`config.mk`:
```
export PLATFORM = asap7
export DESIGN_NAME = font5x7_beep_seq
export DESIGN_NICKNAME = d
export VERILOG_FILES = /design/src/rtl/font5x7_beep_seq.sv
export SDC_FILE = /design/constraint.sdc
export NUM_CORES = 1
export LEC_CHECK = 0
export ABC_CLOCK_PERIOD_IN_PS = 270
export BUFFER_PORTS_ARGS = -buffer_cell BUFx2_ASAP7_75t_R
export CAP_MARGIN = 20
export CORE_MARGIN = 1
export CORE_UTILIZATION = 25
export CORNER = BC
export CTS_CLUSTER_DIAMETER = 20
export DETAILED_ROUTE_END_ITERATION = 12
export PLACE_DENSITY = 0.47
export SETUP_SLACK_MARGIN = 5.0
export SLEW_MARGIN = 30
export SYNTH_ARGS = -nofsm -noshare
export SYNTH_HDL_FRONTEND = slang
export SYNTH_SLANG_ARGS = --single-unit
```
`constraint.sdc`:
```
# times in ps, capacitances in fF
create_clock -name CK_i -period 270 [get_ports CK_i]
set_input_delay 54 -clock CK_i [delete_from_list [all_inputs] [get_ports CK_i]]
set_output_delay 54 -clock CK_i [all_outputs]
set_load 2 [all_outputs]
```
`src/rtl/font5x7_beep_seq.sv`:
```
// Square-wave melody sounder: a start request plays one of four fixed 4-note
// melodies (tone then silent gap per note) on SOUND_o, with BUSY_o/DONE_o status.
module font5x7_beep_seq #(
    parameter int unsigned C_F_CK    = 130_000_000,
    parameter int unsigned C_NOTE_MS = 100,
    parameter int unsigned C_GAP_MS  = 20
) (
    input  logic       CK_i,
    input  logic       XARST_i,
    input  logic       START_i,
    input  logic [1:0] PATTERN_i,
    input  logic       MUTE_i,
    output logic       BUSY_o,
    output logic       DONE_o,
    output logic       SOUND_o
);

    function automatic int unsigned clog2_f(input int unsigned v);
        int unsigned r;
        r = 1;
        for (int i = 1; i < 32; i++) begin
            if ((32'd1 << i) < v) begin
                r = i + 1;
            end
        end
        return r;
    endfunction

    localparam int unsigned NOTE_CYC = C_F_CK / 1000 * C_NOTE_MS;
    localparam int unsigned GAP_CYC  = C_F_CK / 1000 * C_GAP_MS;
    localparam int unsigned HP_C5    = C_F_CK / (2 * 523);
    localparam int unsigned HP_E5    = C_F_CK / (2 * 659);
    localparam int unsigned HP_G5    = C_F_CK / (2 * 784);
    localparam int unsigned HP_C6    = C_F_CK / (2 * 1047);
    localparam int unsigned DUR_MAX  = (NOTE_CYC > GAP_CYC) ? NOTE_CYC : GAP_CYC;
    localparam int unsigned DUR_W    = clog2_f(DUR_MAX);
    localparam int unsigned HP_W     = clog2_f(HP_C5);

    typedef enum logic [1:0] {
        S_IDLE = 2'd0,
        S_TONE = 2'd1,
        S_GAP  = 2'd2,
        S_FIN  = 2'd3
    } state_t;

    // Note codes: 0=REST, 1=C5, 2=E5, 3=G5, 4=C6
    function automatic logic [2:0] note_sel(input logic [1:0] pat, input logic [1:0] idx);
        logic [2:0] n;
        case ({pat, idx})
            4'b00_00: n = 3'd1;
            4'b00_01: n = 3'd2;
            4'b00_10: n = 3'd3;
            4'b00_11: n = 3'd4;
            4'b01_00: n = 3'd4;
            4'b01_01: n = 3'd3;
            4'b01_10: n = 3'd2;
            4'b01_11: n = 3'd1;
            4'b10_00: n = 3'd1;
            4'b10_01: n = 3'd0;
            4'b10_10: n = 3'd1;
            4'b10_11: n = 3'd0;
            4'b11_00: n = 3'd3;
            4'b11_01: n = 3'd3;
            4'b11_10: n = 3'd3;
            4'b11_11: n = 3'd4;
            default:  n = 3'd0;
        endcase
        return n;
    endfunction

    // REST keeps the half-period counter running on the C5 period; its output is masked anyway.
    function automatic logic [HP_W-1:0] hp_last(input logic [2:0] note);
        logic [HP_W-1:0] h;
        case (note)
            3'd1:    h = HP_W'(HP_C5 - 1);
            3'd2:    h = HP_W'(HP_E5 - 1);
            3'd3:    h = HP_W'(HP_G5 - 1);
            3'd4:    h = HP_W'(HP_C6 - 1);
            default: h = HP_W'(HP_C5 - 1);
        endcase
        return h;
    endfunction

    state_t           state_q, state_d;
    logic [1:0]       pat_q, pat_d;
    logic [1:0]       note_q, note_d;
    logic [DUR_W-1:0] dur_q, dur_d;
    logic [HP_W-1:0]  hp_q, hp_d;
    logic             phase_q, phase_d;
    logic             busy_q, busy_d;
    logic             done_q, done_d;
    logic             sound_q, sound_d;

    // State, datapath and output registers
    always_ff @(posedge CK_i or negedge XARST_i) begin
        if (!XARST_i) begin
            state_q <= S_IDLE;
            pat_q   <= 2'd0;
            note_q  <= 2'd0;
            dur_q   <= '0;
            hp_q    <= '0;
            phase_q <= 1'b0;
            busy_q  <= 1'b0;
            done_q  <= 1'b0;
            sound_q <= 1'b0;
        end else begin
            state_q <= state_d;
            pat_q   <= pat_d;
            note_q  <= note_d;
            dur_q   <= dur_d;
            hp_q    <= hp_d;
            phase_q <= phase_d;
            busy_q  <= busy_d;
            done_q  <= done_d;
            sound_q <= sound_d;
        end
    end

    // Next-state and sequencing counters
    always_comb begin
        state_d = state_q;
        pat_d   = pat_q;
        note_d  = note_q;
        dur_d   = dur_q;
        hp_d    = hp_q;
        phase_d = phase_q;
        case (state_q)
            S_IDLE: begin
                if (START_i) begin
                    state_d = S_TONE;
                    pat_d   = PATTERN_i;
                    note_d  = 2'd0;
                    dur_d   = '0;
                    hp_d    = '0;
                    phase_d = 1'b1;
                end else begin
                    phase_d = 1'b0;
                end
            end
            S_TONE: begin
                if (dur_q == DUR_W'(NOTE_CYC - 1)) begin
                    state_d = S_GAP;
                    dur_d   = '0;
                    hp_d    = '0;
                    phase_d = 1'b0;
                end else begin
                    dur_d = dur_q + DUR_W'(1);
                    if (hp_q == hp_last(note_sel(pat_q, note_q))) begin
                        hp_d    = '0;
                        phase_d = ~phase_q;
                    end else begin
                        hp_d = hp_q + HP_W'(1);
                    end
                end
            end
            S_GAP: begin
                phase_d = 1'b0;
                if (dur_q == DUR_W'(GAP_CYC - 1)) begin
                    dur_d = '0;
                    if (note_q == 2'd3) begin
                        state_d = S_FIN;
                    end else begin
                        state_d = S_TONE;
                        note_d  = note_q + 2'd1;
                        hp_d    = '0;
                        phase_d = 1'b1;
                    end
                end else begin
                    dur_d = dur_q + DUR_W'(1);
                end
            end
            S_FIN: begin
                state_d = S_IDLE;
                dur_d   = '0;
                phase_d = 1'b0;
            end
            default: begin
                state_d = S_IDLE;
                dur_d   = '0;
                hp_d    = '0;
                phase_d = 1'b0;
            end
        endcase
    end

    // Outputs are computed from the next state so they line up with it once registered
    always_comb begin
        busy_d  = (state_d != S_IDLE);
        done_d  = (state_d == S_FIN);
        sound_d = phase_d & (state_d == S_TONE)
                & (note_sel(pat_d, note_d) != 3'd0) & ~MUTE_i;
    end

    assign BUSY_o  = busy_q;
    assign DONE_o  = done_q;
    assign SOUND_o = sound_q;

endmodule
```
`asap7_excerpts/config.mk`:
```
# Some lines of asap7/config.mk
# The design's config.mk overrides what is set with ?=.
export DONT_USE_CELLS          = *x1p*_ASAP7* *xp*_ASAP7*
export DONT_USE_CELLS          += SDF* ICG*
export MIN_ROUTING_LAYER       ?= M2
export MIN_CLK_ROUTING_LAYER   ?= M4
export MAX_ROUTING_LAYER       ?= M7
```
`asap7_excerpts/tech.lef`:
```
# Some lines of asap7/lef/asap7_tech_1x_201209.lef
LAYER M1
  TYPE ROUTING ;
  DIRECTION VERTICAL ;
  PITCH 0.036 ;
  WIDTH 0.018 ;
END M1
LAYER M2
  TYPE ROUTING ;
  DIRECTION HORIZONTAL ;
  WIDTH 0.018 ;
  PITCH 0.045 0.036 ;
END M2
LAYER M3
  TYPE ROUTING ;
  DIRECTION VERTICAL ;
  PITCH 0.036 ;
  WIDTH 0.018 ;
END M3
LAYER M4
  TYPE ROUTING ;
  DIRECTION HORIZONTAL ;
  PITCH 0.048 ;
  WIDTH 0.024 ;
END M4
LAYER M5
  TYPE ROUTING ;
  DIRECTION VERTICAL ;
  PITCH 0.048 ;
  WIDTH 0.024 ;
END M5
LAYER M6
  TYPE ROUTING ;
  DIRECTION HORIZONTAL ;
  PITCH 0.064 ;
  WIDTH 0.032 ;
END M6
LAYER M7
  TYPE ROUTING ;
  DIRECTION VERTICAL ;
  PITCH 0.064 ;
  WIDTH 0.032 ;
  TYPE ROUTING ;
  DIRECTION VERTICAL ;
END M7
# Some lines of asap7/lef/asap7sc7p5t_28_R_1x_220121a.lef
SITE asap7sc7p5t
  CLASS CORE ;
  SIZE 0.054 BY 0.270 ;
END asap7sc7p5t
```
`asap7_excerpts/setRC.tcl`:
```
# Some lines of asap7/setRC.tcl
# kohm/um and fF/um, for estimates until the routed wires are extracted.
set_layer_rc -layer M2 -resistance 4.62311E-02 -capacitance 1.84542E-01
set_layer_rc -layer M3 -resistance 3.63251E-02 -capacitance 1.53955E-01
set_layer_rc -layer M4 -resistance 2.03083E-02 -capacitance 1.89434E-01
set_layer_rc -layer M5 -resistance 1.93005E-02 -capacitance 1.71593E-01
set_layer_rc -layer M6 -resistance 1.18619E-02 -capacitance 1.76146E-01
set_layer_rc -layer M7 -resistance 1.25311E-02 -capacitance 1.47030E-01
set_wire_rc -signal -resistance 3.23151E-02 -capacitance 1.73323E-01
set_wire_rc -clock -resistance 5.13971E-02 -capacitance 1.44549E-01
```
`asap7_excerpts/cells.lib`:
```
/* An excerpt, not the whole library; the values are those that the flow read. Cells: for some kinds
   of gate, the type with the most total area after synthesis of the first run. It also covers part
   of the worst setup path after layout of the first run. Delay tables are given for some arcs of
   that path, cut to the rows and columns near its slews and loads. Of an arc's conditions, only
   those that set its delay on the path are kept. The other tables are samples, cut to their first
   index points. Units and nominal conditions, the same in each file, are given once. Other cells,
   attributes and tables are omitted. */
/* asap7/lib/NLDM/asap7sc7p5t_AO_RVT_FF_nldm_211120.lib.gz */
library (asap7sc7p5t_AO_RVT_FF_nldm_211120) {
  delay_model : table_lookup;
  capacitive_load_unit (1,ff);
  leakage_power_unit : "1pW";
  time_unit : "1ps";
  voltage_unit : "1V";
  nom_temperature : 0;
  nom_voltage : 0.77;
  operating_conditions (PVT_0P77V_0C) {
    process : 1;
    temperature : 0;
    voltage : 0.77;
  }
  lu_table_template (delay_template_7x7_x1) {
    variable_1 : input_net_transition;
    variable_2 : total_output_net_capacitance;
  }
  cell (AOI22x1_ASAP7_75t_R) {
    area : 0.1458;
    pin (Y) {
      direction : output;
      function : "(!A1 * !B1) + (!A1 * !B2) + (!A2 * !B1) + (!A2 * !B2)";
      timing () {
        related_pin : "A1";
        timing_sense : negative_unate;
        timing_type : combinational;
        when : "(A2 * !B1 * B2)";
        cell_rise (delay_template_7x7_x1) {
          index_1 ("10, 20, 40");
          index_2 ("1.44, 2.88, 5.76");
          values ( \
            "12.3534, 16.0783, 23.3847", \
            "15.4422, 19.155, 26.5343", \
            "20.0183, 24.8198, 33.1039" \
          );
        }
      }
    }
    pin (A1) {
      direction : input;
      capacitance : 1.19891;
    }
    pin (A2) {
      direction : input;
      capacitance : 1.33496;
    }
    pin (B1) {
      direction : input;
      capacitance : 1.10319;
    }
    pin (B2) {
      direction : input;
      capacitance : 1.24856;
    }
  }
}
/* asap7/lib/NLDM/asap7sc7p5t_OA_RVT_FF_nldm_211120.lib.gz */
library (asap7sc7p5t_OA_RVT_FF_nldm_211120) {
  cell (OAI21x1_ASAP7_75t_R) {
    area : 0.11664;
    leakage_power () {
      value : 91.5746;
    }
    pin (Y) {
      direction : output;
      function : "(!A1 * !A2) + (!B)";
    }
    pin (A1) {
      direction : input;
      capacitance : 1.23921;
    }
    pin (A2) {
      direction : input;
      capacitance : 1.07892;
    }
    pin (B) {
      direction : input;
      capacitance : 1.37889;
    }
  }
}
/* asap7/lib/NLDM/asap7sc7p5t_SIMPLE_RVT_FF_nldm_211120.lib.gz */
library (asap7sc7p5t_SIMPLE_RVT_FF_nldm_250407) {
  lu_table_template (delay_template_7x7) {
    variable_1 : input_net_transition;
    variable_2 : total_output_net_capacitance;
  }
  cell (AND3x1_ASAP7_75t_R) {
    area : 0.08748;
    cell_leakage_power : 64.4823;
    leakage_power () {
      value : 64.4823;
    }
    pin (Y) {
      direction : output;
      function : "(A * B * C)";
    }
    pin (A) {
      direction : input;
      capacitance : 0.653322;
    }
    pin (B) {
      direction : input;
      capacitance : 0.612447;
    }
    pin (C) {
      direction : input;
      capacitance : 0.645417;
    }
  }
  cell (AND5x1_ASAP7_75t_R) {
    area : 0.11664;
    pin (Y) {
      direction : output;
      function : "(A * B * C * D * E)";
      timing () {
        related_pin : "A";
        timing_sense : positive_unate;
        timing_type : combinational;
        cell_rise (delay_template_7x7) {
          index_1 ("10, 20");
          index_2 ("5.76, 11.52");
          values ( \
            "39.8409, 55.7626", \
            "42.3615, 58.2987" \
          );
        }
      }
    }
    pin (A) {
      direction : input;
      capacitance : 0.565781;
    }
    pin (B) {
      direction : input;
      capacitance : 0.521039;
    }
    pin (C) {
      direction : input;
      capacitance : 0.519626;
    }
    pin (D) {
      direction : input;
      capacitance : 0.519304;
    }
    pin (E) {
      direction : input;
      capacitance : 0.560405;
    }
  }
  cell (NAND2x1_ASAP7_75t_R) {
    area : 0.08748;
    cell_leakage_power : 73.0228;
    leakage_power () {
      value : 73.0228;
    }
    pin (Y) {
      direction : output;
      function : "(!A) + (!B)";
      timing () {
        related_pin : "A";
        timing_sense : negative_unate;
        timing_type : combinational;
        cell_rise (delay_template_7x7) {
          index_1 ("40, 80");
          index_2 ("1.44, 2.88, 5.76");
          values ( \
            "19.5726, 24.8797, 33.49", \
            "26.6672, 33.6571, 44.9163" \
          );
        }
      }
    }
    pin (A) {
      direction : input;
      capacitance : 1.07898;
    }
    pin (B) {
      direction : input;
      capacitance : 1.08055;
    }
  }
  cell (OR3x1_ASAP7_75t_R) {
    area : 0.08748;
    cell_leakage_power : 72.8067;
    leakage_power () {
      value : 72.8067;
    }
    pin (Y) {
      direction : output;
      function : "(A) + (B) + (C)";
    }
    pin (A) {
      direction : input;
      capacitance : 0.653695;
    }
    pin (B) {
      direction : input;
      capacitance : 0.613187;
    }
    pin (C) {
      direction : input;
      capacitance : 0.646268;
    }
  }
}
/* asap7/lib/NLDM/asap7sc7p5t_SEQ_RVT_FF_nldm_220123.lib */
library (asap7sc7p5t_SEQ_RVT_FF_nldm_220123) {
  lu_table_template (delay_template_7x7) {
    variable_1 : input_net_transition;
    variable_2 : total_output_net_capacitance;
  }
  power_lut_template (passive_power_template_7x1) {
    variable_1 : input_transition_time;
  }
  cell (DFFASRHQNx1_ASAP7_75t_R) {
    area : 0.37908;
    leakage_power () {
      value : 190.671;
    }
    pin (QN) {
      direction : output;
      function : "IQN";
      timing () {
        related_pin : "CLK";
        timing_sense : non_unate;
        timing_type : rising_edge;
        cell_fall (delay_template_7x7) {
          index_1 ("20, 40");
          index_2 ("2.88, 5.76, 11.52, 23.04");
          values ( \
            "51.0991, 60.73, 76.2625, 103.966", \
            "55.2367, 64.8754, 80.4174, 108.155" \
          );
        }
      }
    }
    pin (CLK) {
      direction : input;
      capacitance : 0.503152;
      internal_power () {
        when : "(!D * !RESETN * !SETN * !QN)";
        rise_power (passive_power_template_7x1) {
          index_1 ("5, 10, 20");
          values ( \
            "0.3345, 0.32966, 0.324972" \
          );
        }
      }
    }
    pin (D) {
      direction : input;
      capacitance : 0.623429;
    }
    pin (RESETN) {
      direction : input;
      capacitance : 0.802909;
    }
    pin (SETN) {
      direction : input;
      capacitance : 1.16446;
    }
    ff (IQN,IQNN) {
      clear : "!SETN";
      clocked_on : "CLK";
      next_state : "!D";
      preset : "!RESETN";
    }
  }
}
```
# After elaboration in Yosys (flattened, before gate mapping)
# Memory sizes are Yosys's and may differ from the RTL's.
# Index checks and enable logic that the tools add are counted.
# totals
reg_bits	51
mem_bits_ro	96
in_bits	6
elab_cells	71
n_memories	2
# mem_list
memory	words	width	read_ports	rd_ports_with_merged_regs	wr	line_no	source
(name not given)	16	3	1	0	0	49	case ({pat, idx})
(name not given)	16	3	1	0	0	49	
# op_classes
n_addsub	3
eq_ne	15
muxes	32
bitwise_logic	5
reduce_logical	5
# ops
cell	n
17-bit 2-to-1 mux	7
17-bit case mux with 3 select lines	2
24-bit case mux with 4 select lines	1
24-bit 2-to-1 mux	3
24-bit by 1-bit adder with 24-bit output, second input constant	1
24-bit by 22-bit equality test with 1-bit output, second input constant	1
24-bit equality test, second input constant	1
2-bit 2-to-1 mux	9
17-bit by 1-bit adder with 17-bit output, second input constant	1
17-bit equality test	1
2-bit equality test, second input constant	4
2-bit case mux with 4 select lines	1
3-bit by 2-bit equality test with 1-bit output, second input constant	2
3-bit 2-to-1 mux	2
2-bit inequality test, second input constant	3
3-bit nonzero test	2
1-bit 2-to-1 mux	5
2-bit by 1-bit equality test with 1-bit output, second input constant	2
1-bit case mux with 4 select lines	1
2-bit case mux with 2 select lines	1
4-bit AND reduction	1
1-bit AND	3
3-bit equality test, second input constant	1
2-bit by 1-bit adder with 2-bit output, second input constant	1
other kinds (3)	4

# Logic depth before layout (Yosys ltp)
# Gate-level depths: netlist of the first run.
# depth
ltp_word	14
depth_mapped	9
ltp_nobuf	8

# Worst setup path after synthesis of the first run
# Ideal clock, no wire load.
# synth_path
path_type	register -> register
start	reg dur_q[8]
end	reg dur_q[23]
setup_ps	14.6
arrival_ps	282.2
required_ps	255.4
setup_slack_ps	-26.8
path_stages_with_launch	9
period_less_slack_ps	296.8
cell_sequence	DFFASRHQNx1 OR5x1 OR5x1 OR3x2 OR2x2 OR4x1 OR3x1 XOR2x2 AND2x4
# synth_via
elab_chain_cells	3
# synth_lines
element	line_no	source
start, declared	87	logic [DUR_W-1:0] dur_q, dur_d;
start signal, assigned	110	dur_q <= dur_d;
24-bit by 1-bit adder with 24-bit output (tied with other cells)	147, 169	
24-bit 2-to-1 mux (on tied branches)	158, 141	
24-bit case mux with 4 select lines (*)	127	case (state_q)
# Mark *: on every way between the ends. The rest lies on a longest branch, timed or not.
# A chain may end at the register's enable or synchronous reset.

# Worst setup path after layout of the first run
# layout_path
start	reg pat_q[1]
end	reg sound_q (netlist: SOUND_o)
# layout_via
elab_chain_cells	14
# layout_lines
element	line_no	source
start, declared	85	logic [1:0] pat_q, pat_d;
start signal, assigned	108	pat_q <= pat_d;
memory read 16 x 3 bit (*)	n/a	
3-bit 2-to-1 mux (*)	141	if (dur_q == DUR_W'(NOTE_CYC - 1)) begin
3-bit 2-to-1 mux (*)	127	
3-bit equality test / 3-bit by 2-bit equality test with 1-bit output (equally long branches)	74	case (note)
17-bit case mux with 3 select lines (*)	74	
17-bit 2-to-1 mux (*)	141	
17-bit 2-to-1 mux (*)	127	
17-bit equality test (*)	148	if (hp_q == hp_last(note_sel(pat_q, note_q))) begin
1-bit 2-to-1 mux (*)	148	
1-bit 2-to-1 mux (*)	141	
1-bit case mux with 4 select lines (*)	127	
named net phase_d	89	logic phase_q, phase_d;
1-bit AND (*)	190	sound_d = phase_d & (state_d == S_TONE)
1-bit AND (*) (2 in series)	191	& (note_sel(pat_d, note_d) != 3'd0) & ~MUTE_i;
named net sound_d	92	logic sound_q, sound_d;
end signal, assigned	115	sound_q <= sound_d;
end, declared	92	
# Mark *: on every way through the listed nets, which the timed path passes. The rest lies on a longest branch. The select of a mux whose other input is x is not followed.

# Cells and area after synthesis of the first run, for the excerpt's cell types
# synth_cell_usage
cell	n	total_area_um2
DFFASRHQNx1	51	19.333
AND3x1	32	2.799
OR3x1	24	2.100
NAND2x1	21	1.837
OAI21x1	15	1.750
AND5x1	5	0.583
AOI22x1	1	0.146
types not in the excerpt (23)	162	15.353
total	311	43.900

# Cell delays on the worst setup path of the routed design of the first run
# With extracted wires. A load is pins plus wire; the timer also models wire resistance, so a delay can differ from the table's value at that load.
# layout_launch
path_type	register -> register
launch_clock_arrival_ps	43.8
# layout_path_arcs
cell	arc	edge_in_out	wire_delay_in_ps	input_slew_ps	load_fF	arc_delay_ps
DFFASRHQNx1	CLK->QN	rise->fall	0.0	21.4	6.05	61.5
NAND2x1	A->Y	fall->rise	0.5	43.3	2.81	25.2
BUFx3	A->Y	rise->rise	0.2	29.0	1.13	17.1
AOI21x1	A2->Y	rise->fall	0.0	6.4	2.07	9.0
OR3x1	B->Y	fall->fall	0.2	21.1	1.36	24.9
AOI22x1	A1->Y	fall->rise	0.2	12.6	1.64	13.6
AND5x1	A->Y	rise->rise	0.3	18.0	1.28	29.4
XNOR2x2	A->Y	rise->rise	0.1	15.2	0.77	21.9
AO221x1	B2->Y	rise->rise	0.1	6.9	1.49	19.8
AND5x1	A->Y	rise->rise	0.2	14.1	0.67	26.8
# layout_path_end
arrival_ps	294.8
required_ps	303.3
setup_slack_ps	8.5

==> results.json, run 1 <==
{
  "relSlewSlack_pct": 44.18,
  "synth_top_area_share_pct": 44.04,
  "clockBufferDepth": 2,
  "core_sq_um": 170.8,
  "yosys_warnings": 1,
  "rsz0062_at_grt": "yes",
  "async_reset_ff_share_pct": 100.0,
  "slowest_delay_ps": 62,
  "powerDensity_nw_per_um2": 13480,
  "drc": 0,
  "start_kind": "flop",
  "routed-via-count": 3153,
  "area_growth_pct": 21.59,
  "slowest_stage": "DFFASRHQNx1",
  "cts_sinks": 51,
  "path_depth": 9,
  "cts_tree": "done",
  "syn-mean-instance-area_sq_um": 0.1412,
  "insertedDiodeCount": 0,
  "clock_skew_ps": 3.374,
  "postPlaceCellArea_sq_um": 51.86,
  "leakagePower_nw": 28.63,
  "ys_seq_elements": 51,
  "grt_start_max_net_pins": 52,
  "drv_slew": 0,
  "tightest_slew_ps": 178.6,
  "cts_root_buf": "BUFx4",
  "grt_usage_pct": 4.691,
  "initial_utilization_pct": 25.71,
  "synth_common_cells": "51 x DFFASRHQNx1, 32 x AND3x1, 29 x INVx1",
  "worst_path_most_repeated_cell": "AND5x1",
  "synth.top_cells.by_area": "DFFASRHQNx1 44%, AND3x1 6.4%, OR3x1 4.8%",
  "fin_tns_setup_ps": 0,
  "cap_violations": 0,
  "holdBufCountCts": 0,
  "hold_depth": 2,
  "seq_area_frac_synth_pct": 44.04,
  "hold_class": "in -> reg",
  "outcome": "completed",
  "synth_area_sq_um": 43.90,
  "io_buffer_count": 8,
  "post_drt_wl_per_cell_um": 1.675,
  "layout-drive-gt1-share_pct": 29.83,
  "setup_viol": 0,
  "rows": 48,
  "die_area_sq_um": 232.6,
  "synth_area_leader_cell": "DFFASRHQNx1",
  "dp_cells": 490,
  "cp.arrival_ps": 295,
  "layout_worst_path_cycle_share_pct": 96.87,
  "grt_pass1_wl_um": 1402,
  "ir_worst_vdd_mv": 3.296,
  "cts_buffers": 5,
  "cts_max_level": 2,
  "boundaryPins": 9,
  "layout_min_cycle_time_ps": 261.5,
  "design_area_sq_um": 53.38,
  "end_kind": "flop",
  "worstSkewPairLatency_ps": 44,
  "synth.distinct_cells": 30,
  "postRouteAntennaNets": 0,
  "cp.required_ps": 303,
  "synth.most_common_cell": "DFFASRHQNx1",
  "drt_iter0_drc": 81,
  "dr.pass1.iters": 3,
  "crit_fanout": 7,
  "path_class": "reg -> reg",
  "synth_cells": 311,
  "fmax_mhz": 3824,
  "path_buf_inv": 1,
  "finalWirelength_um": 846,
  "worstRegToRegCells": 9,
  "crit_chain": "NAND2x1, BUFx3, AOI21x1, OR3x1, AOI22x1, AND5x1, XNOR2x2, AO221x1, AND5x1",
  "critPathTopFamily": "simple AND/OR/NAND/NOR gates",
  "die_h_um": 15.25,
  "nets": 415,
  "grt_pass1_vias": 2929,
  "gp_congestion": 0.5283,
  "hpwl_um": 621,
  "die_x_um": 15.25,
  "grt-ovfl-total": 0,
  "final_cells": 505,
  "ys.flop_type": "DFFASRHQNx1",
  "whs_ps": 23.00,
  "hold_violations": 0,
  "path_clk_slew_ps": 21,
  "avgViaCountPerCell": 6.244,
  "p_total_mw": 0.7196
}
area by class of cell:
type	instances	area, sq um
Multi-Input combinational cell	220	22.58
Tap cell	96	2.799
Sequential cell	51	19.33
Clock inverter	1	0.07290
Fill cell	828	117.4
Clock buffer	6	0.5832
Timing Repair Buffer	51	4.491
Inverter	29	1.283
Tie cell	51	2.231
flip-flops by register name, summed over array words and instances (netlist names):
register,flops
note_q,2
phase_q,1
dur_q,24
SOUND_o,1
pat_q,2
hp_q,17
BUSY_o,1
DONE_o,1
state_q,2
per-layer routing:
layer	part of all wire, %	track usage [%]	wire length, um
M6	0	0	0
M2	44	11.14	370
M5	1.8	1.144	15
M4	3.7	1.082	31
M7	0	0	0
M3	51	9.415	428
kinds of logic (layout without fill, tap and decap cells):
group,Yosys count,in the layout,synth area share (%)
and+or+nand+nor,155,155,33.08
AOI/OAI and AO/OA,51,51,13.12
DFF,51,51,44.04
buffers and inverters,39,87,4.550
xor gates and xnor gates,14,14,5.115
other,1,51,0.09963
what timing repair did:
item / in CTS / in global routing
pin swaps: 9 / 13
endpoints found under the setup margin: 5 / 9
gates resized for setup: 1 / 2
setup buffers: 2 / 6
metrics by stage:
step	worst slack (ps)	utilization (%)
floorplan	-15.29	-
global placement	3.953	30.37
detailed placement	3.863	30.37
CTS	3.325	30.87
global route	1.482	31.26
finish	8.462	31.26
final timing paths:
kind                         startpoint  endpoint  slack [ps]
hold / removal             PATTERN_i[0]  pat_q[0]          23
max in group asynchronous       XARST_i  dur_q[2]         192
hold reg to reg                dur_q[2]  dur_q[2]          49
setup / recovery               pat_q[1]   SOUND_o           8
min in group asynchronous       XARST_i  hp_q[13]          40
setup reg to reg               pat_q[1]   SOUND_o           8
cell usage in the layout, fill, tap and decap left out, drive strengths merged, types with 4 or more instances in the layout:
| master | netlist | routed |
|---|---|---|
| NOR2 | 10 | 10 |
| TIEHI | 1 | 51 |
| AND5 | 5 | 5 |
| OA211 | 7 | 7 |
| NAND2 | 21 | 21 |
| OR5 | 8 | 8 |
| AOI21 | 4 | 4 |
| OAI21 | 15 | 15 |
| OA21 | 5 | 5 |
| AO21 | 12 | 12 |
| INV | 29 | 30 |
| AND3 | 32 | 32 |
| AND2 | 23 | 23 |
| XNOR2 | 6 | 6 |
| OR4 | 12 | 12 |
| BUF | 10 | 57 |
| OR3 | 25 | 25 |
| OR2 | 12 | 12 |
| DFFASRHQN | 51 | 51 |
| XOR2 | 8 | 8 |
report_power, final:
group	internal [mW]	total [mW]	switching, mW	leakage (nW)
Sequential	0.242	0.288	0.0463	5.32
Clock	0.0517	0.145	0.0929	0.473
Combinational	0.147	0.287	0.139	22.8
(Power assumes the default switching activity.)
==> run 2: changes to the inputs <==
--- a/config.mk
+++ b/config.mk
@@ -11,6 +11,7 @@
 export CORE_MARGIN = 1
 export CORE_UTILIZATION = 25
 export CORNER = BC
+export CTS_BUF_LIST = BUFx8_ASAP7_75t_R
 export CTS_CLUSTER_DIAMETER = 20
 export DETAILED_ROUTE_END_ITERATION = 12
 export PLACE_DENSITY = 0.47
==> results.json, run 2 (synthesized netlist as in run 1, its figures left out) <==
{
  "rsz0062_at_grt": "yes",
  "avgViaCountPerCell": 6.290,
  "cp.required_ps": 295,
  "critPathTopFamily": "simple AND/OR/NAND/NOR gates",
  "p_clk_share_pct": 24.2,
  "boundaryPins": 9,
  "dp_cells": 490,
  "sequentialPowerShare_pct": 38.3,
  "worst_path_most_repeated_cell": "AND5x1",
  "tightest_slew_ps": 178.6,
  "start_kind": "flop",
  "grt_pass1_vias": 2934,
  "path_buf_inv": 1,
  "fmax_mhz": 3824,
  "path_class": "reg -> reg",
  "grtUsagem4_pct": 1.082,
  "grt-ovfl-total": 0,
  "largest_reg_flops": 24,
  "cts_root_buf": "BUFx8",
  "top_register": "dur_q",
  "final_cells": 503,
  "leakagePower_nw": 28.75,
  "die_h_um": 15.25,
  "post_drt_wl_per_cell_um": 1.678,
  "clock_skew_ps": 3.010,
  "whs_ps": 31.63,
  "setup_viol": 0,
  "reg_top3": "dur_q (24), hp_q (17)",
  "drt_iter0_drc": 69,
  "end_kind": "flop",
  "wirelength_m2_um": 366,
  "layout_worst_path_cycle_share_pct": 96.85,
  "die_area_sq_um": 232.6,
  "grt_usage_pct": 4.694,
  "dr_wl_m3_um": 426,
  "netSwitchingPower_mw": 0.2802,
  "powerDensity_nw_per_um2": 14110,
  "final_cell_mix": "51 x DFFASRHQNx1, 51 x TIEHIx1, 38 x BUFx3",
  "initial_utilization_pct": 25.71,
  "grt_pass1_wl_um": 1404,
  "die_x_um": 15.25,
  "holdBufCountCts": 0,
  "busiest_layer": "M2",
  "design_area_sq_um": 53.55,
  "rows": 48,
  "worstSkewPairLatency_ps": 39,
  "gp_congestion": 0.5283,
  "layout-drive-gt1-share_pct": 29.48,
  "layout_min_cycle_time_ps": 261.5,
  "cts_max_level": 2,
  "cp.arrival_ps": 287,
  "cts_sinks": 51,
  "dr.pass1.iters": 3,
  "io_buffer_count": 8,
  "crit_fanout": 7,
  "postPlaceCellArea_sq_um": 51.86,
  "drc": 0,
  "path_clk_slew_ps": 13,
  "clockBufferDepth": 2,
  "intPower_mw": 0.4755,
  "grt_use_m3_pct": 9.442,
  "cts_tree": "done",
  "slowest_delay_ps": 59,
  "area_growth_pct": 21.99,
  "drv_slew": 0,
  "nets": 413,
  "crit_chain": "NAND2x1, BUFx3, AOI21x1, OR3x1, AOI22x1, AND5x1, XNOR2x2, AO221x1, AND5x1",
  "wl_m4_um": 34,
  "postRouteAntennaNets": 0,
  "utilization_pct": 31.36,
  "ir_worst_vdd_mv": 3.754,
  "cap_violations": 0,
  "routed-via-count": 3164,
  "grt_start_max_net_pins": 52,
  "combPwrFrac_pct": 37.5,
  "p_total_mw": 0.7557,
  "insertedDiodeCount": 0,
  "outcome": "completed",
  "finalWirelength_um": 844,
  "slowest_stage": "DFFASRHQNx1",
  "relSlewSlack_pct": 44.20,
  "cts_buffers": 5,
  "hold_class": "in -> reg",
  "power.share.switching_pct": 37.08,
  "hpwl_um": 621,
  "core_sq_um": 170.8,
  "grt_use_m2_pct": 11.13,
  "hold_violations": 0
}
[run 2: changes by cell type in the layout (fill, tap and decap cells not counted)]
cell	delta
BUFx4	-5
BUFx3	-2
INVx2	+1
BUFx8	+5
BUFx2	-1
[run 2: path summary, 6_finish.rpt]
path / slack, ps / startpoint / depth (start not counted) / end
hold / removal: 32 / PATTERN_i[0] / 2 / pat_q[0]
hold reg to reg: 49 / dur_q[2] / 2 / dur_q[2]
max in group asynchronous: 185 / XARST_i / 1 / dur_q[2]
setup reg to reg: 8 / pat_q[1] / 9 / SOUND_o
setup / recovery: 8 / pat_q[1] / 9 / SOUND_o
min in group asynchronous: 48 / XARST_i / 1 / hp_q[13]
[run 2: metal layers]
metal	part of all wire, %	vias up
M6	0	0
M5	1.8	0
M7	0	-
M1	-	1232
M4	4.0	14
M3	50	76
M2	43	1842
[run 2: timing repair]
| item | in CTS | in global routing |
|---|---|---|
| resized for setup | 1 | 3 |
| setup buffers | 2 | 4 |
| endpoints found under the setup margin | 5 | 9 |
| pin swaps | 10 | 11 |
[run 2: per-stage QoR]
step | TNS (ps) | setup slack (ps)
final | 0 | 8.499
after global routing | 0 | 2.109
after CTS | 0 | 4.606
after detailed placement | 0 | 3.863
after global placement | 0 | 3.953
after floorplan | -15.29 | -15.29
[run 2: power by group through the flow]
stage	Combinational (mW)	Clock [mW]	Sequential (mW)
floorplan	0.217	0	0.291
global placement	0.275	0	0.296
detailed placement	0.275	0	0.295
CTS	0.276	0.186	0.291
global route	0.298	0.193	0.293
finish	0.283	0.183	0.290
[run 2: area by class of cell]
cell class	count	area, sq um
clock buffer	5	0.8748
clock inverter	2	0.1166
fill	820	117.2
inverter	29	1.298
multi-input combinational	220	22.58
sequential	51	19.33
tap	96	2.799
tie	51	2.231
timing repair buffer	49	4.316
[run 2: worst reg2reg max path, delay by kind of cell, from the launching register on]
| kind | cells | stage delay, ps |
|---|---|---|
| buffers and inverters | 1 | 17 |
| XOR/XNOR | 1 | 22 |
| AND/OR/NAND/NOR | 4 | 108 |
| flip-flops | 1 | 59 |
| AO/OA/AOI/OAI | 3 | 43 |
==> run 3: changes to the inputs <==
--- a/config.mk
+++ b/config.mk
@@ -9,12 +9,12 @@
 export BUFFER_PORTS_ARGS = -buffer_cell BUFx2_ASAP7_75t_R
 export CAP_MARGIN = 20
 export CORE_MARGIN = 1
-export CORE_UTILIZATION = 25
+export CORE_UTILIZATION = 42
 export CORNER = BC
 export CTS_BUF_LIST = BUFx8_ASAP7_75t_R
 export CTS_CLUSTER_DIAMETER = 20
 export DETAILED_ROUTE_END_ITERATION = 12
-export PLACE_DENSITY = 0.47
+export PLACE_DENSITY = 0.67
 export SETUP_SLACK_MARGIN = 5.0
 export SLEW_MARGIN = 30
 export SYNTH_ARGS = -nofsm -noshare
==> results.json, run 3 (synthesized netlist as in run 1, its figures left out) <==
{
  "cts_root_buf": "BUFx8",
  "initial_utilization_pct": 43.29,
  "clockBufferDepth": 2,
  "die_h_um": 12.22,
  "layout_min_cycle_time_ps": 262.3,
  "insertedDiodeCount": 0,
  "slowest_delay_ps": 46,
  "top_register": "dur_q",
  "final_cell_mix": "51 x DFFASRHQNx1, 51 x TIEHIx1, 37 x BUFx3",
  "slowest_stage": "DFFASRHQNx1",
  "rsz0062_at_grt": "yes",
  "fin_tns_setup_ps": 0,
  "setup_viol": 0,
  "area_growth_pct": 20.92,
  "grt_start_max_net_pins": 52,
  "cts_buffers": 5,
  "busiest_layer": "M2",
  "drc": 0,
  "crit_fanout": 3,
  "crit_chain": "OR5x1, OR5x1, OR3x2, OR2x2, OR4x1, OR3x1, XOR2x2, AND2x4",
  "layout_worst_path_cycle_share_pct": 97.15,
  "worstSkewPairLatency_ps": 40,
  "drt_iter0_drc": 60,
  "final_cells": 480,
  "wl_m4_um": 58,
  "grt_usage_pct": 6.879,
  "dr_wl_m3_um": 432,
  "wirelength_m2_um": 316,
  "dr.pass1.iters": 4,
  "cp.arrival_ps": 288,
  "nets": 411,
  "layout-drive-gt1-share_pct": 29.80,
  "ir_worst_vdd_mv": 5.682,
  "hold_class": "in -> reg",
  "grt_pass1_wl_um": 1361,
  "die_x_um": 12.22,
  "gp_congestion": 0.5227,
  "rows": 37,
  "core_sq_um": 101.4,
  "cts_sinks": 51,
  "post_drt_wl_per_cell_um": 1.702,
  "die_area_sq_um": 149.4,
  "boundaryPins": 9,
  "hold_violations": 0,
  "dp_cells": 462,
  "avgViaCountPerCell": 6.700,
  "reg_top3": "dur_q (24), hp_q (17)",
  "grt_use_m2_pct": 16.33,
  "drv_slew": 0,
  "largest_reg_flops": 24,
  "fmax_mhz": 3812,
  "path_clk_slew_ps": 19,
  "cts_max_level": 2,
  "io_buffer_count": 8,
  "powerDensity_nw_per_um2": 14720,
  "relSlewSlack_pct": 42.46,
  "cp.required_ps": 296,
  "start_kind": "flop",
  "end_kind": "flop",
  "path_class": "reg -> reg",
  "tightest_slew_ps": 184.1,
  "hpwl_um": 591.6,
  "clock_skew_ps": 4.039,
  "grtUsagem4_pct": 1.443,
  "leakagePower_nw": 28.47,
  "cts_tree": "done",
  "worst_path_most_repeated_cell": "OR5x1",
  "postRouteAntennaNets": 0,
  "cap_violations": 0,
  "grt-ovfl-total": 0,
  "grt_use_m3_pct": 14.29,
  "outcome": "completed",
  "routed-via-count": 3216,
  "holdBufCountCts": 0,
  "grt_pass1_vias": 2968,
  "finalWirelength_um": 817
}
-- run 3: report_power, final --
part           internal [mW]  switching, mW  total (mW)
combinational          0.151          0.147       0.297
clock                 0.0922          0.106       0.198
sequential             0.243         0.0426       0.286
-- run 3: final timing paths --
check	startpoint	to	slack [ps]	cells after the start
max in group asynchronous	XARST_i	pat_q[0]	187	1
max	dur_q[10]	dur_q[23]	8	8
min	MUTE_i	SOUND_o	27	3
max reg2reg	dur_q[10]	dur_q[23]	8	8
min reg2reg	dur_q[2]	dur_q[2]	50	2
min in group asynchronous	XARST_i	hp_q[2]	46	1
-- run 3: routing by layer --
| layer | up-vias | share of wire, % |
|---|---|---|
| M7 | - | 0 |
| M6 | 0 | 0 |
| M5 | 0 | 1.1 |
| M4 | 11 | 7.1 |
| M3 | 155 | 53 |
| M2 | 1821 | 39 |
| M1 | 1229 | - |
-- run 3: layout make-up --
type                            instances  area, sq um
Multi-Input combinational cell        220        22.58
Tap cell                               74        2.158
Clock inverter                          3       0.4811
Clock buffer                            5       0.8748
Tie cell                               51        2.231
Inverter                               29        1.312
Sequential cell                        51        19.33
Fill cell                             543        48.33
Timing Repair Buffer                   47        4.112
-- run 3: critical path: cells and delay by family, from the launching register on --
family / cells / cell delay (ps)
flip-flops: 1 / 46
AND/OR/NAND/NOR: 7 / 176
XOR/XNOR: 1 / 26
-- run 3: timing repair --
item                                    CTS  global route
endpoints found under the setup margin    1             8
resized for setup                         1             3
endpoints found under the hold margin     0             0
pin swaps                                 1             9
setup buffers                             1             9
-- run 3: stage by stage --
stage / total power, mW / cell area [sq um] / hold WS [ps] / worst slack (ps) / util (%)
floorplan: 0.5085 / 46.09 / 37.10 / -15.29 / -
global placement: 0.5657 / 50.69 / 48.70 / 4.997 / 49.99
detailed placement: 0.5687 / 50.69 / 49.20 / 3.976 / 49.99
CTS: 0.7740 / 52.21 / 29.30 / 5.092 / 51.48
global route: 0.8110 / 53.09 / 26.25 / 2.932 / 52.34
finish: 0.7815 / 53.09 / 27.38 / 7.697 / 52.34
